--- config.mk ---
export PLATFORM = ihp-sg13g2
export DESIGN_NAME = call_request_latch
export DESIGN_NICKNAME = d
export VERILOG_FILES = /design/src/rtl/elevator_pkg.sv /design/src/rtl/button_debounce.sv /design/src/rtl/call_request_latch.sv
export SDC_FILE = /design/constraint.sdc
export NUM_CORES = 1
export LEC_CHECK = 0
export BUFFER_PORTS_ARGS = -buffer_cell sg13g2_buf_4
export CAP_MARGIN = 20
export CORE_MARGIN = 20
export CORE_UTILIZATION = 45
export DETAILED_ROUTE_END_ITERATION = 10
export PLACE_DENSITY_LB_ADDON = 0.25
export SLEW_MARGIN = 30
export SYNTH_ARGS = -nofsm -noshare
export SYNTH_HDL_FRONTEND = slang
export SYNTH_SLANG_ARGS = --single-unit
--- constraint.sdc ---
create_clock -name clk_50 -period 2.3 [get_ports clk_50]
set_clock_uncertainty 0.2 [all_clocks]
set_input_delay 0 -clock clk_50 [delete_from_list [all_inputs] [get_ports clk_50]]
set_output_delay 0 -clock clk_50 [all_outputs]
set_load 0.01 [all_outputs]
--- src/rtl/elevator_pkg.sv ---
// -----------------------------------------------------------------------------
// elevator_pkg
//   Shared definitions for the elevator front end.
//   - N_FLOORS             : number of call buttons / floors served
//   - DEBOUNCE_CYCLES_DEF  : default debounce window (10 ms at 50 MHz)
//   - deb_state_e          : per-button debounce FSM encoding
//   - cnt_width()          : debounce counter width, never narrower than 1 bit
// -----------------------------------------------------------------------------
package elevator_pkg;

  localparam int N_FLOORS            = 3;
  localparam int DEBOUNCE_CYCLES_DEF = 500000;

  typedef enum logic [1:0] {
    REL    = 2'd0,  // debounced released
    WAIT_P = 2'd1,  // sampled pressed, waiting for it to be stable
    PRS    = 2'd2,  // debounced pressed
    WAIT_R = 2'd3   // sampled released, waiting for it to be stable
  } deb_state_e;

  // The counter only has to reach DEBOUNCE_CYCLES-1, so $clog2 of the
  // window is enough; clamp to 1 bit so a window of 1 or 2 still elaborates.
  function automatic int cnt_width(input int n);
    int w;
    w = $clog2(n);
    return (w < 1) ? 1 : w;
  endfunction

endpackage

--- src/rtl/button_debounce.sv ---
// -----------------------------------------------------------------------------
// button_debounce
//   Conditions one raw push button: polarity normalisation, 2-flop
//   synchronizer, 4-state debounce FSM with a stability counter, and a
//   single-cycle press indication.
//
// Ports
//   clk_50       in   board clock, rising edge
//   rst_n        in   asynchronous active-low reset
//   raw          in   raw button pin, asynchronous to clk_50
//   level        out  debounced level, 1 = pressed
//   press_strobe out  high for the one cycle in which the FSM accepts a press
//                     (combinational: the state register and any downstream
//                     register capture the press on the same edge)
// -----------------------------------------------------------------------------
module button_debounce
  import elevator_pkg::*;
#(
  parameter int   DEBOUNCE_CYCLES = DEBOUNCE_CYCLES_DEF,
  parameter logic BTN_ACTIVE_LOW  = 1'b1
) (
  input  logic clk_50,
  input  logic rst_n,
  input  logic raw,
  output logic level,
  output logic press_strobe
);

  localparam int            CW       = cnt_width(DEBOUNCE_CYCLES);
  localparam logic [CW-1:0] CNT_LAST = CW'(DEBOUNCE_CYCLES - 1);
  localparam logic [CW-1:0] CNT_ONE  = CW'(1);

  logic          w_norm;
  logic          r_sync1;
  logic          r_sync2;
  deb_state_e    r_state;
  deb_state_e    w_state_nxt;
  logic [CW-1:0] r_cnt;
  logic [CW-1:0] w_cnt_nxt;
  logic          w_strobe;

  // After this XOR, 1 always means pressed.
  assign w_norm = raw ^ BTN_ACTIVE_LOW;

  // Synchronizer flops reset to the normalised released level (0).
  always_ff @(posedge clk_50 or negedge rst_n) begin
    if (!rst_n) begin
      r_sync1 <= 1'b0;
      r_sync2 <= 1'b0;
    end else begin
      r_sync1 <= w_norm;
      r_sync2 <= r_sync1;
    end
  end

  always_ff @(posedge clk_50 or negedge rst_n) begin
    if (!rst_n) begin
      r_state <= REL;
      r_cnt   <= '0;
    end else begin
      r_state <= w_state_nxt;
      r_cnt   <= w_cnt_nxt;
    end
  end

  always_comb begin
    w_state_nxt = r_state;
    w_cnt_nxt   = r_cnt;
    w_strobe    = 1'b0;
    case (r_state)
      REL: begin
        if (r_sync2) begin
          w_state_nxt = WAIT_P;
          w_cnt_nxt   = CNT_ONE;
        end
      end
      WAIT_P: begin
        if (!r_sync2) begin
          w_state_nxt = REL;
          w_cnt_nxt   = '0;
        end else if (r_cnt == CNT_LAST) begin
          w_state_nxt = PRS;
          w_cnt_nxt   = '0;
          w_strobe    = 1'b1;
        end else begin
          w_cnt_nxt = r_cnt + CNT_ONE;
        end
      end
      PRS: begin
        if (!r_sync2) begin
          w_state_nxt = WAIT_R;
          w_cnt_nxt   = CNT_ONE;
        end
      end
      WAIT_R: begin
        if (r_sync2) begin
          w_state_nxt = PRS;
          w_cnt_nxt   = '0;
        end else if (r_cnt == CNT_LAST) begin
          w_state_nxt = REL;
          w_cnt_nxt   = '0;
        end else begin
          w_cnt_nxt = r_cnt + CNT_ONE;
        end
      end
      default: begin
        w_state_nxt = REL;
        w_cnt_nxt   = '0;
      end
    endcase
  end

  // WAIT_R still counts as pressed: the level only drops once the release
  // itself has been debounced.
  assign level        = (r_state == PRS) || (r_state == WAIT_R);
  assign press_strobe = w_strobe;

endmodule

--- src/rtl/call_request_latch.sv ---
// -----------------------------------------------------------------------------
// call_request_latch
//   Front end of the elevator: debounces the three floor-call buttons and
//   keeps one sticky pending request per floor. A request is cleared when the
//   car stands at that floor with the door open; the clear wins over a press
//   arriving in the same cycle.
//
// Ports
//   clk_50            in   board clock, rising edge
//   rst_n             in   asynchronous active-low reset
//   btn1..btn3        in   raw call buttons (asynchronous)
//   floor1..floor3    in   car-at-floor flags from the movement FSM
//   door              in   door-open flag from the movement FSM
//   req1..req3        out  pending call per floor (drive led1..led3)
//   req_any           out  registered OR of req1..req3
//   pressed[2:0]      out  one-cycle strobe per accepted press, bit i = floor i+1
// -----------------------------------------------------------------------------
module call_request_latch
  import elevator_pkg::*;
#(
  parameter int   DEBOUNCE_CYCLES = DEBOUNCE_CYCLES_DEF,
  parameter logic BTN_ACTIVE_LOW  = 1'b1
) (
  input  logic       clk_50,
  input  logic       rst_n,
  input  logic       btn1,
  input  logic       btn2,
  input  logic       btn3,
  input  logic       floor1,
  input  logic       floor2,
  input  logic       floor3,
  input  logic       door,
  output logic       req1,
  output logic       req2,
  output logic       req3,
  output logic       req_any,
  output logic [2:0] pressed
);

  logic [N_FLOORS-1:0] w_raw;
  logic [N_FLOORS-1:0] w_floor;
  logic [N_FLOORS-1:0] w_strobe;
  logic [N_FLOORS-1:0] w_clr;
  logic [N_FLOORS-1:0] w_req_nxt;
  logic [N_FLOORS-1:0] r_req;
  logic                r_req_any;
  logic [N_FLOORS-1:0] r_pressed;

  assign w_raw   = {btn3, btn2, btn1};
  assign w_floor = {floor3, floor2, floor1};

  for (genvar g = 0; g < N_FLOORS; g++) begin : g_btn
    // The debounced level is not needed here; only the press event matters.
    button_debounce #(
      .DEBOUNCE_CYCLES (DEBOUNCE_CYCLES),
      .BTN_ACTIVE_LOW  (BTN_ACTIVE_LOW)
    ) u_deb (
      .clk_50       (clk_50),
      .rst_n        (rst_n),
      .raw          (w_raw[g]),
      .level        (),
      .press_strobe (w_strobe[g])
    );
  end

  // Clear has priority, so a press at the floor the car is standing at with
  // the door open is dropped rather than re-lighting the LED.
  always_comb begin
    w_clr     = w_floor & {N_FLOORS{door}};
    w_req_nxt = ~w_clr & (r_req | w_strobe);
  end

  // req_any is taken from the next-state vector so it moves on the same edge
  // as the individual requests instead of one cycle later.
  always_ff @(posedge clk_50 or negedge rst_n) begin
    if (!rst_n) begin
      r_req     <= '0;
      r_req_any <= 1'b0;
      r_pressed <= '0;
    end else begin
      r_req     <= w_req_nxt;
      r_req_any <= |w_req_nxt;
      r_pressed <= w_strobe;
    end
  end

  assign req1    = r_req[0];
  assign req2    = r_req[1];
  assign req3    = r_req[2];
  assign req_any = r_req_any;
  assign pressed = r_pressed;

endmodule
==> out/qor.yml, run 1 <==
timing:
  slew_viol_final: 0
  tns_ns: 0
  min_period_ns: 1.94
  max_freq_ghz: 0.515
  setup_viol: 0
  worst_slew_pin_slew_ns: 0.399
  setup_slack_ns: 0.359
  hold-worst-slack_ns: 0.0405
  drv_fanout: 1
  timing.final.crit_share: 0.844
  grt_setup_unrepaired: "no"
  slew_headroom: 0.841
  hold_viol_final: 0
place:
  pre_cts_slack_ns: 0.481
  hpwl_um: 8820
  io_buffer_count: 15
  gp_congestion: 0.475
drt:
  drc: 0
  dr.pass1.iters: 5
  via_count: 3469
  routed_wl_um: 12300
  vias_per_cell: 6.55
  antenna_left: 0
  wl_per_cell_um: 23.2
  drtIter0Drc: 211
die:
  taps: 0
  die_w_um: 171
  ios: 16
  rows: 33
  start_util: 0.475
  die_area_um2: 29300
  chipHeight_um: 171
  core_area_um2: 16300
worst_setup_path:
  crit_buf_inv: 1
  crit_type: "reg -> reg"
  required_ns: 2.32
  reg2reg_to: "req_any"
  reg2regPathDepth: 6
  cp_slowest_cell: "dlygate4sd3_1"
  path_cells: "nand4_1, nor2_2, nand4_1, a22oi_1, dlygate4sd3_1, or3_1"
  arrival_ns: 1.96
  slowest_delay_ns: 0.40
  cpMostUsedCell: "nand4_1"
  crit_fanout: 8
  reg2reg_slack_ns: 0.36
  critPathLaunch: "g_btn[0].u_deb.r_cnt[0]"
  path_delay_family: "simple AND/OR/NAND/NOR gates"
  worstReg2RegStart: "g_btn[0].u_deb.r_cnt[0]"
  crit_path_end_kind: "flip-flop"
  setup.worst_path.start_class: "flip-flop"
clock_tree:
  h-tree-depth: 4
  path_clk_slew_ns: 0.03
  root_buffer: "buf_4"
  cts.sinks: 76
  ctsLongestPathBuffers: 2
  cts_resized: 0
  cts_tree: "built"
  cts_buffers: 17
  clk_latency_ns: 0.33
synthesis:
  post-synth-top-count-cell: "dfrbpq_1"
  yosysSeqAreaShare: 0.481
  syn_area_per_cell_um2: 15.7
  ys_warn_count: 1
  synth_top_area_cell: "dfrbpq_1"
  syn_nets: 501
  synth_top_area_frac: 0.481
  netlist_area_um2: 7740
  ys_top_cells_by_area: "dfrbpq_1 48%, o21ai_1 6.6%, nand3_1 5.7%"
  synth_ff_type: "dfrbpq_1"
  synthTopCellsByCount: "76 x dfrbpq_1, 56 x o21ai_1, 50 x nand2_1"
  ys_ff_latch: 76
  synthCells: 492
  ys_types: 32
hold_path:
  hold_path_class: "in -> reg"
  worstHoldStart: "door"
  worst_hold_path.endpoint: "r_req[0]"
  hold_path_depth: 3
cells_and_area:
  diodes: 0
  fill_cells: 933
  drive_gt1_frac: 0.0755
  syn2layout_area_growth_pct: 6.98
  final_net_count: 537
global_route:
  grt_pass1_vias: 3428
  antenna_found_initial: 0
  grt_pass1_wl_um: 20300
  grt_use_total: 0.0596
  grt_max_degree: 17
  grt_overflow: 0
pwr:
  fin_total_pwr_mw: 2.82
  vdd_drop_max_v: 0.00560
  p_per_area_nw_per_um2: 341
  p_leak_nw: 538
job:
  maxCapViolCount: 0
status:
  status: "finished with violations"
  violations: "fanout limit"
[where the power goes]
group          total, mW  internal (mW)  switching (mW)
Sequential          1.82           1.81          0.0170
Clock              0.887          0.529           0.358
Combinational      0.112         0.0442          0.0676
[state kept, by name, summed over array words and instances, names as in the netlist]
signal,count
g_btn.u_deb.r_cnt,57
g_btn.u_deb.r_state,6
g_btn.u_deb.r_sync1,3
g_btn.u_deb.r_sync2,3
pressed,3
r_req,3
req_any,1
[worst max path at each step]
stage | endpoint | slack [ns] | cells after the start
floorplan | g_btn[1].u_deb.r_cnt[17] | 0.92 | 7
global placement | g_btn[1].u_deb.r_cnt[18] | 0.55 | 6
detailed placement | g_btn[1].u_deb.r_cnt[16] | 0.48 | 6
CTS | req_any | 0.38 | 6
global route | req_any | 0.23 | 6
finish | req_any | 0.36 | 6
[logic make-up (layout without fill, tap and decap cells)]
logic type | count (synthesis) | after routing | synth area share
AO/OA/AOI/OAI | 94 | 94 | 0.116
buffers and inverters | 75 | 113 | 0.0956
multiplexers | 2 | 2 | 0.00469
XOR/XNOR | 11 | 11 | 0.0206
flip-flops | 76 | 76 | 0.481
AND/OR/NAND/NOR | 234 | 234 | 0.282
[area by class of cell]
class / instances / area [um2] / share of cell area
Timing Repair Buffer: 61 / 699 / 0.0843
Clock inverter: 4 / 21.8 / 0.00263
Inverter: 31 / 169 / 0.0204
Sequential cell: 76 / 3720 / 0.450
Multi-Input combinational cell: 341 / 3280 / 0.396
Clock buffer: 17 / 392 / 0.0473
[routing by layer]
layer | up-vias | wire length (um) | GRT usage
Metal1 | 1835 | - | -
Metal5 | - | 0 | 0
Metal3 | 58 | 5640 | 0.0979
Metal2 | 1576 | 6400 | 0.146
Metal4 | 0 | 231 | 0
[cell usage in the layout (no fill, tap or decap)]
cell and n:
a21o_1 8, a21oi_1 20, a22oi_1 10, and2_1 14, and3_1 6, and4_1 7, buf_1 29, buf_2 1
buf_4 16, buf_8 16, dfrbpq_1 76, dlygate4sd3_1 16, inv_1 35, mux2_1 2, nand2_1 50, nand2b_1 6
nand3_1 49, nand3b_1 1, nand4_1 28, nor2_1 36, nor2_2 1, nor2b_1 6, nor3_1 9, nor3_2 2
nor4_1 8, nor4_2 4, o21ai_1 56, or2_1 2, or3_1 4, or4_1 1, xnor2_1 2, xor2_1 9
[through the flow]
| step | std cells | utilization | instance area [um2] |
|---|---|---|---|
| global placement | 493 | 0.467 | 7610 |
| global route | 530 | 0.509 | 8280 |
| finish | 530 | 0.509 | 8280 |
| detailed placement | 493 | 0.467 | 7610 |
| floorplan | 492 | - | 7740 |
| CTS | 530 | 0.509 | 8280 |
[tightest hold or removal path, delay by kind of cell]
| kind | cells | cell delay, ns |
|---|---|---|
| buffers and inverters | 2 | 0.47 |
| AO/OA/AOI/OAI | 1 | 0.06 |
[repair_timing]
action / 4_1_cts / 5_1_grt
setup buffers: 0 / 0
endpoints found under the hold margin: 44 / 0
hold buffers: 16 / 0
(Power assumes the default switching activity.)
==> run 2, diff against run 1 <==
- ABC_AREA: default -> 1
- clock period: 2.3 -> 1.65 ns (I/O delays scaled with it)
==> run 2 against run 1 <==
Net effect: the run ends with fanout limit, setup timing unresolved; setup slack got worse by 0.42 ns; clock-buffer cell count unchanged; flip-flop and latch count unchanged; wire length decreased by 12%; synthesized cell count decreased by 9.1%; area after synthesis decreased by 13%; combinational power increased by 38%; worst hold slack got worse by 0.040 ns; critical endpoint is now g_btn[2].u_deb.r_cnt[17].
==> out/qor.yml, run 2 <==
status:
  status: "finished with violations"  # unchanged
  violations: "fanout limit, setup timing"  # was fanout limit
place:
  io_buffer_count: 15  # unchanged
  dpl.cell_count: 522  # was 493
  hpwl_um: 8000  # was 8820 um
  gp_congestion: 0.489  # was 0.475
global_route:
  grt_pass1_vias: 3228  # was 3,428
  grt_pass1_wl_um: 17700  # was 20,300 um
  grt_max_degree: 17  # unchanged
  grt_overflow: 0  # unchanged
  antenna_found_initial: 0  # unchanged
  grt_use_total: 0.0566  # was 0.0596
synthesis:
  ys_warn_count: 1  # unchanged
  netlist_area_um2: 6760  # was 7740 um2
  synth_top_area_cell: "dfrbpq_1"  # unchanged
  synthTopCellsByCount: "79 x inv_1, 76 x dfrbpq_1, 72 x nand2_1"  # was 76 x dfrbpq_1, 56 x o21ai_1, 50 x nand2_1
  ys_types: 22  # was 32
  synthCells: 447  # was 492
  synth_top_area_frac: 0.551  # was 0.481
  synth_ff_type: "dfrbpq_1"  # unchanged
  post-synth-top-count-cell: "inv_1"  # was dfrbpq_1
  ys_ff_latch: 76  # unchanged
  yosysSeqAreaShare: 0.551  # was 0.481
  ys_top_cells_by_area: "dfrbpq_1 55%, nand2_1 7.7%, o21ai_1 7.5%"  # was dfrbpq_1 48%, o21ai_1 6.6%, nand3_1 5.7%
  syn_area_per_cell_um2: 15.1  # was 15.7 um2
  syn_nets: 456  # was 501
pwr:
  seq_power_share: 0.651  # was 0.646
  p_leak_nw: 415  # was 538 nW
  combPwrFrac: 0.039  # was 0.040
  p_int_mw: 3.32  # was 2.38 mW
  fin_total_pwr_mw: 3.89  # was 2.82 mW
  vdd_drop_max_v: 0.0112  # was 0.00560 V
  p_per_area_nw_per_um2: 468  # was 341 nW/um2
  p_sw_frac: 0.147  # was 0.157
  p_switching_mw: 0.571  # was 0.443 mW
  clockPowerShare: 0.310  # was 0.314
drt:
  metal4_length_um: 169  # was 231 um
  wl_metal3_um: 4600  # was 5640 um
  wl_per_cell_um: 18.9  # was 23.2 um
  antenna_left: 0  # unchanged
  wl_metal2_um: 6040  # was 6400 um
  drtIter0Drc: 109  # was 211
  drc: 0  # unchanged
  via_count: 3277  # was 3,469
  dr.pass1.iters: 5  # unchanged
  vias_per_cell: 5.73  # was 6.55
  routed_wl_um: 10800  # was 12,300 um
die:
  die_w_um: 163  # was 171 um
  taps: 0  # unchanged
  core_area_um2: 14300  # was 16,300 um2
  ios: 16  # unchanged
  start_util: 0.473  # was 0.475
  rows: 31  # was 33
  die_area_um2: 26400  # was 29,300 um2
  chipHeight_um: 163  # was 171 um
clock_tree:
  path_clk_slew_ns: 0.03  # about the same
  cts_buffers: 17  # unchanged
  ctsLongestPathBuffers: 2  # unchanged
  cts.sinks: 76  # unchanged
  h-tree-depth: 4  # unchanged
  clk_latency_ns: 0.33  # about the same
  root_buffer: "buf_4"  # unchanged
  cts_tree: "built"  # unchanged
cells_and_area:
  largest_reg_flops: 57  # unchanged
  final_common_cell: "inv_1"  # was dfrbpq_1
  layout_common_cells: "77 x inv_1, 73 x buf_1, 69 x dfrbpq_1, 68 x nand2_1, 56 x o21ai_1"  # was 76 x dfrbpq_1, 56 x o21ai_1, 50 x nand2_1, 49 x nand3_1, 36 x nor2_1
  top_register: "g_btn.u_deb.r_cnt"  # unchanged
  diodes: 0  # unchanged
  final_net_count: 579  # was 537
  reg.largest.list: "g_btn.u_deb.r_cnt (57), g_btn.u_deb.r_state (6)"  # unchanged
  drive_gt1_frac: 0.152  # was 0.0755
  finalNonFillerCells: 572  # was 530
  syn2layout_area_growth_pct: 23.2  # was 6.98%
worst_setup_path:
  reg2regPathDepth: 10  # was 6
  reg2reg_to: "g_btn[2].u_deb.r_cnt[17]"  # was req_any
  required_ns: 1.66  # was 2.32 ns
  cp-endpoint: "g_btn[2].u_deb.r_cnt[17]"  # was req_any
  worstReg2RegStart: "g_btn[2].u_deb.r_cnt[2]"  # was g_btn[0].u_deb.r_cnt[0]
  crit_type: "reg -> reg"  # unchanged
  arrival_ns: 1.72  # was 1.96 ns
  critPathLaunch: "g_btn[2].u_deb.r_cnt[2]"  # was g_btn[0].u_deb.r_cnt[0]
  setup.worst_path.start_class: "flip-flop"  # unchanged
  crit_fanout: 4  # was 8
  crit_path_end_kind: "flip-flop"  # unchanged
  reg2reg_slack_ns: -0.06  # was 0.36 ns
timing:
  drv_fanout: 1  # unchanged
  max_freq_ghz: 0.586  # was 0.515 GHz
  slew_viol_final: 0  # unchanged
  grt_setup_unrepaired: "yes"  # was no
  tns_ns: -0.231  # was 0 ns
  setup_slack_ns: -0.0572  # was 0.359 ns
  setup_viol: 8  # was 0
  timing.final.crit_share: 1.03  # was 0.844
  slew_headroom: 0.911  # was 0.841
  hold_viol_final: 0  # unchanged
  worst_slew_pin_slew_ns: 0.224  # was 0.399 ns
  min_period_ns: 1.71  # was 1.94 ns
hold_path:
  hold_path_class: "reg -> reg"  # was in -> reg
  worstHoldStart: "g_btn[1].u_deb.r_sync1"  # was door
job:
  maxCapViolCount: 0  # unchanged
## run 2: cell count changes in the layout (fill, tap and decap cells not counted), sizes merged, moves of 6 or more
cell   before  now
nand4      28   15
buf        62  113
inv        35   84
and2       14    2
a21oi      20   11
and3        6    0
and4        7    0
nand2      50   74
xor2        9    2
nand3      49   41
a21o        8    0
a22oi      10    0
nor3       11   23
## run 2: worst min-delay path by stage
stage | to | slack [ns] | depth (start not counted)
6_report | g_btn[1].u_deb.r_sync2 | 0.0009 | 0
3_5_place_dp | g_btn[0].u_deb.r_sync1 | -0.08 | 2
3_3_place_gp | g_btn[2].u_deb.r_sync1 | -0.08 | 2
5_1_grt | r_req[2] | 0.006 | 3
4_1_cts | g_btn[1].u_deb.r_sync2 | 0.003 | 0
2_1_floorplan | g_btn[0].u_deb.r_sync1 | -0.15 | 1
## run 2: logic make-up (layout without fill, tap and decap cells)
group,after synthesis,after routing,synth area share
xor gates and xnor gates,7,7,0.0150
buffers and inverters,86,211,0.0712
DFF,76,76,0.551
AOI/OAI and AO/OA,67,67,0.0900
and+or+nand+nor,211,211,0.273
## run 2: cell type report
cell class                 count  area, um2
fill                         778       5960
sequential                    76       3740
clock inverter                 4       21.8
clock buffer                  17        392
inverter                      80        448
multi-input combinational    285       2680
timing repair buffer         110       1050
## run 2: per-stage QoR
stage | area (um2) | hold WS, ns | setup slack, ns | util
6_report | 8320 | 0.000936 | -0.0572 | 0.583
5_1_grt | 8320 | 0.00619 | -0.213 | 0.583
4_1_cts | 8130 | 0.00270 | -0.0358 | 0.569
3_5_place_dp | 7450 | -0.0757 | -0.0518 | 0.522
3_3_place_gp | 7450 | -0.0788 | -0.0139 | 0.522
2_1_floorplan | 6800 | -0.149 | -0.160 | -
## run 2: worst max-delay path: stages, from the launching register on
cell	delay, ns
dfrbpq_2	0.18
nand3_1	0.11
nor3_2	0.11
nand4_1	0.18
nor3_2	0.12
nand4_1	0.20
nor3_2	0.19
buf_1	0.12
nand4_1	0.09
nand3_1	0.06
nand2_1	0.04
## run 2: what timing repair did
action	CTS	global route
pin swaps	4	12
resized for setup	3	32
hold endpoints to repair	30	0
hold buffers	14	0
setup endpoints to repair	7	20
setup buffers	4	12
## run 2: power groups by stage
stage / sequential, mW / clock, mW / combinational [mW]
floorplan: 2.56 / 0 / 0.0582
global placement: 2.55 / 0 / 0.127
finish: 2.54 / 1.21 / 0.154
global route: 2.54 / 1.30 / 0.172
detailed placement: 2.56 / 0 / 0.130
CTS: 2.53 / 1.24 / 0.151
## run 2: layer usage
layer	global-route usage	up-vias	share of wire
Metal2	0.144	1449	0.56
Metal3	0.0890	52	0.43
Metal5	0	-	0
Metal4	0	0	0.016
Metal1	-	1776	-
==> run 3, diff against run 2 <==
- CORE_UTILIZATION: 45 -> 40
==> run 3 against run 2 <==
Net effect: the run ends with hold timing, fanout limit, setup timing unresolved; clock-buffer cell count unchanged; cell area up 0.17%; first-iteration DRC count up 43%; via count up 0.85%; non-clock buffer count down 7; critical path type unchanged; critical endpoint is now g_btn[1].u_deb.r_cnt[16]; highest routed layer unchanged.
==> out/qor.yml, run 3 (synthesis gave the netlist of run 2 again) <==
place:
  pre_cts_slack_ns: -0.0288  # was -0.0518 ns
  gp_congestion: 0.474  # was 0.489
  hpwl_um: 7850  # was 8000 um
  io_buffer_count: 15  # unchanged
  dpl.cell_count: 510  # was 522
timing:
  timing.final.crit_share: 1.01  # was 1.03
  setup_slack_ns: -0.0245  # was -0.0572 ns
  setup_viol: 7  # was 8
  hold-worst-slack_ns: -0.00288  # was 0.000936 ns
  max_freq_ghz: 0.597  # was 0.586 GHz
  drv_fanout: 1  # unchanged
  slew_headroom: 0.901  # was 0.911
  grt_setup_unrepaired: "yes"  # unchanged
  worst_slew_pin_slew_ns: 0.249  # was 0.224 ns
  slew_viol_final: 0  # unchanged
  min_period_ns: 1.67  # was 1.71 ns
  hold_viol_final: 1  # was 0
  tns_ns: -0.0983  # was -0.231 ns
clock_tree:
  h-tree-depth: 4  # unchanged
  ctsLongestPathBuffers: 2  # unchanged
  cts_tree: "built"  # unchanged
  path_clk_slew_ns: 0.03  # about the same
  cts_buffers: 17  # unchanged
  root_buffer: "buf_4"  # unchanged
  cts.sinks: 76  # unchanged
  clk_latency_ns: 0.33  # about the same
worst_setup_path:
  crit_buf_inv: 1  # unchanged
  crit_type: "reg -> reg"  # unchanged
  slowest_delay_ns: 0.19  # was 0.20 ns
  path_delay_family: "simple AND/OR/NAND/NOR gates"  # unchanged
  crit_path_end_kind: "flip-flop"  # unchanged
  required_ns: 1.66  # about the same
  crit_fanout: 2  # was 4
  cpMostUsedCell: "nor3_2"
  path_cells: "nand2_2, nor3_2, nand4_1, nor3_2, nand3_1, nor3_2, buf_2, nand2_2, nor4_2, o21ai_1, nor2b_1"  # was nand3_1, nor3_2, nand4_1, nor3_2, nand4_1, nor3_2, buf_1, nand4_1, nand3_1, nand2_1
  setup.worst_path.start_class: "flip-flop"  # unchanged
  arrival_ns: 1.68  # was 1.72 ns
  cp_slowest_cell: "dfrbpq_2"  # was nand4_1
drt:
  drtIter0Drc: 156  # was 109
  routed_wl_um: 11200  # was 10,800 um
  via_count: 3305  # was 3,277
  vias_per_cell: 5.85  # was 5.73
  wl_per_cell_um: 19.8  # was 18.9 um
  antenna_left: 0  # unchanged
  drc: 0  # unchanged
  dr.pass1.iters: 4  # was 5
cells_and_area:
  multiInputGateArea_um2: 2690  # was 2680 um2
  largest_reg_flops: 57  # unchanged
  layout_common_cells: "80 x inv_1, 70 x dfrbpq_1, 68 x nand2_1, 64 x buf_1, 56 x o21ai_1"  # was 77 x inv_1, 73 x buf_1, 69 x dfrbpq_1, 68 x nand2_1, 56 x o21ai_1
  fill_cells: 917  # was 778
  diodes: 0  # unchanged
  regArea_um2: 3730  # was 3740 um2
  syn2layout_area_growth_pct: 23.4  # was 23.2%
  drive_gt1_frac: 0.147  # was 0.152
  final_common_cell: "inv_1"  # unchanged
  finalNonFillerCells: 565  # was 572
  reg.largest.list: "g_btn.u_deb.r_cnt (57), g_btn.u_deb.r_state (6)"  # unchanged
  top_register: "g_btn.u_deb.r_cnt"  # unchanged
  final_net_count: 572  # was 579
status:
  status: "finished with violations"  # unchanged
  violations: "hold timing, fanout limit, setup timing"  # was fanout limit, setup timing
die:
  ios: 16  # unchanged
  rows: 33  # was 31
  die_w_um: 170  # was 163 um
  die_area_um2: 28900  # was 26,400 um2
  core_area_um2: 16200  # was 14,300 um2
  start_util: 0.418  # was 0.473
  chipHeight_um: 170  # was 163 um
  taps: 0  # unchanged
pwr:
  p_per_area_nw_per_um2: 469  # was 468 nW/um2
  fin_total_pwr_mw: 3.91  # was 3.89 mW
  vdd_drop_max_v: 0.00420  # was 0.0112 V
  p_leak_nw: 535  # was 415 nW
job:
  maxCapViolCount: 0  # unchanged
global_route:
  antenna_found_initial: 0  # unchanged
  grt_pass1_vias: 3211  # was 3,228
  grt_pass1_wl_um: 17800  # was 17,700 um
  grt_overflow: 0  # unchanged
  grt_max_degree: 17  # unchanged
  grt_use_total: 0.0529  # was 0.0566
hold_path:
  hold_path_class: "reg -> reg"  # unchanged
run 3: layer usage:
layer   wire, um  global-route usage
Metal2      6390               0.134
Metal3      4620              0.0836
Metal4       183                   0
Metal5         0                   0
run 3: timing repair:
| item | CTS | global route |
|---|---|---|
| setup buffers | 7 | 12 |
| pin swaps | 4 | 16 |
| setup endpoints to repair | 5 | 23 |
| hold endpoints to repair | 38 | 0 |
| hold buffers | 17 | 0 |
| gates cloned | 0 | 0 |
| resized for setup | 4 | 28 |
run 3: path summary, 6_finish.rpt:
path	startpoint	to	slack [ns]	cells after the start
min	g_btn[0].u_deb.r_sync1	g_btn[0].u_deb.r_sync2	-0.003	0
max	g_btn[1].u_deb.r_cnt[1]	g_btn[1].u_deb.r_cnt[16]	-0.02	11
max in group asynchronous	rst_n	g_btn[2].u_deb.r_cnt[10]	0.68	4
min reg2reg	g_btn[0].u_deb.r_sync1	g_btn[0].u_deb.r_sync2	-0.003	0
min in group asynchronous	rst_n	g_btn[1].u_deb.r_cnt[15]	0.03	2
max reg2reg	g_btn[1].u_deb.r_cnt[1]	g_btn[1].u_deb.r_cnt[16]	-0.02	11
run 3: power breakdown:
group | switching (mW) | internal [mW] | total [mW]
clock | 0.480 | 0.737 | 1.22
combinational | 0.0907 | 0.0665 | 0.157
sequential | 0.0123 | 2.52 | 2.53
run 3: worst reg2reg max path, stage delays in order, from the launching register on:
cell and delay, ns:
dfrbpq_2 0.19, nand2_2 0.06, nor3_2 0.09, nand4_1 0.17, nor3_2 0.11, nand3_1 0.13, nor3_2 0.11, buf_2 0.12
nand2_2 0.07, nor4_2 0.13, o21ai_1 0.10, nor2b_1 0.06
run 3: area by class of cell:
type | instances | share of cell area
Timing Repair Buffer | 103 | 0.127
Clock buffer | 17 | 0.0470
Sequential cell | 76 | 0.448
Multi-Input combinational cell | 285 | 0.323
Clock inverter | 4 | 0.00261
Inverter | 80 | 0.0531
run 3: through the flow:
stage           util  hold slack [ns]  cell area (um2)
3_5_place_dp   0.456          -0.0786             7360
6_report       0.516         -0.00288             8340
5_1_grt        0.516         0.000615             8340
4_1_cts        0.503          0.00294             8130
2_1_floorplan      -           -0.149             6800
3_3_place_gp   0.456          -0.0780             7360
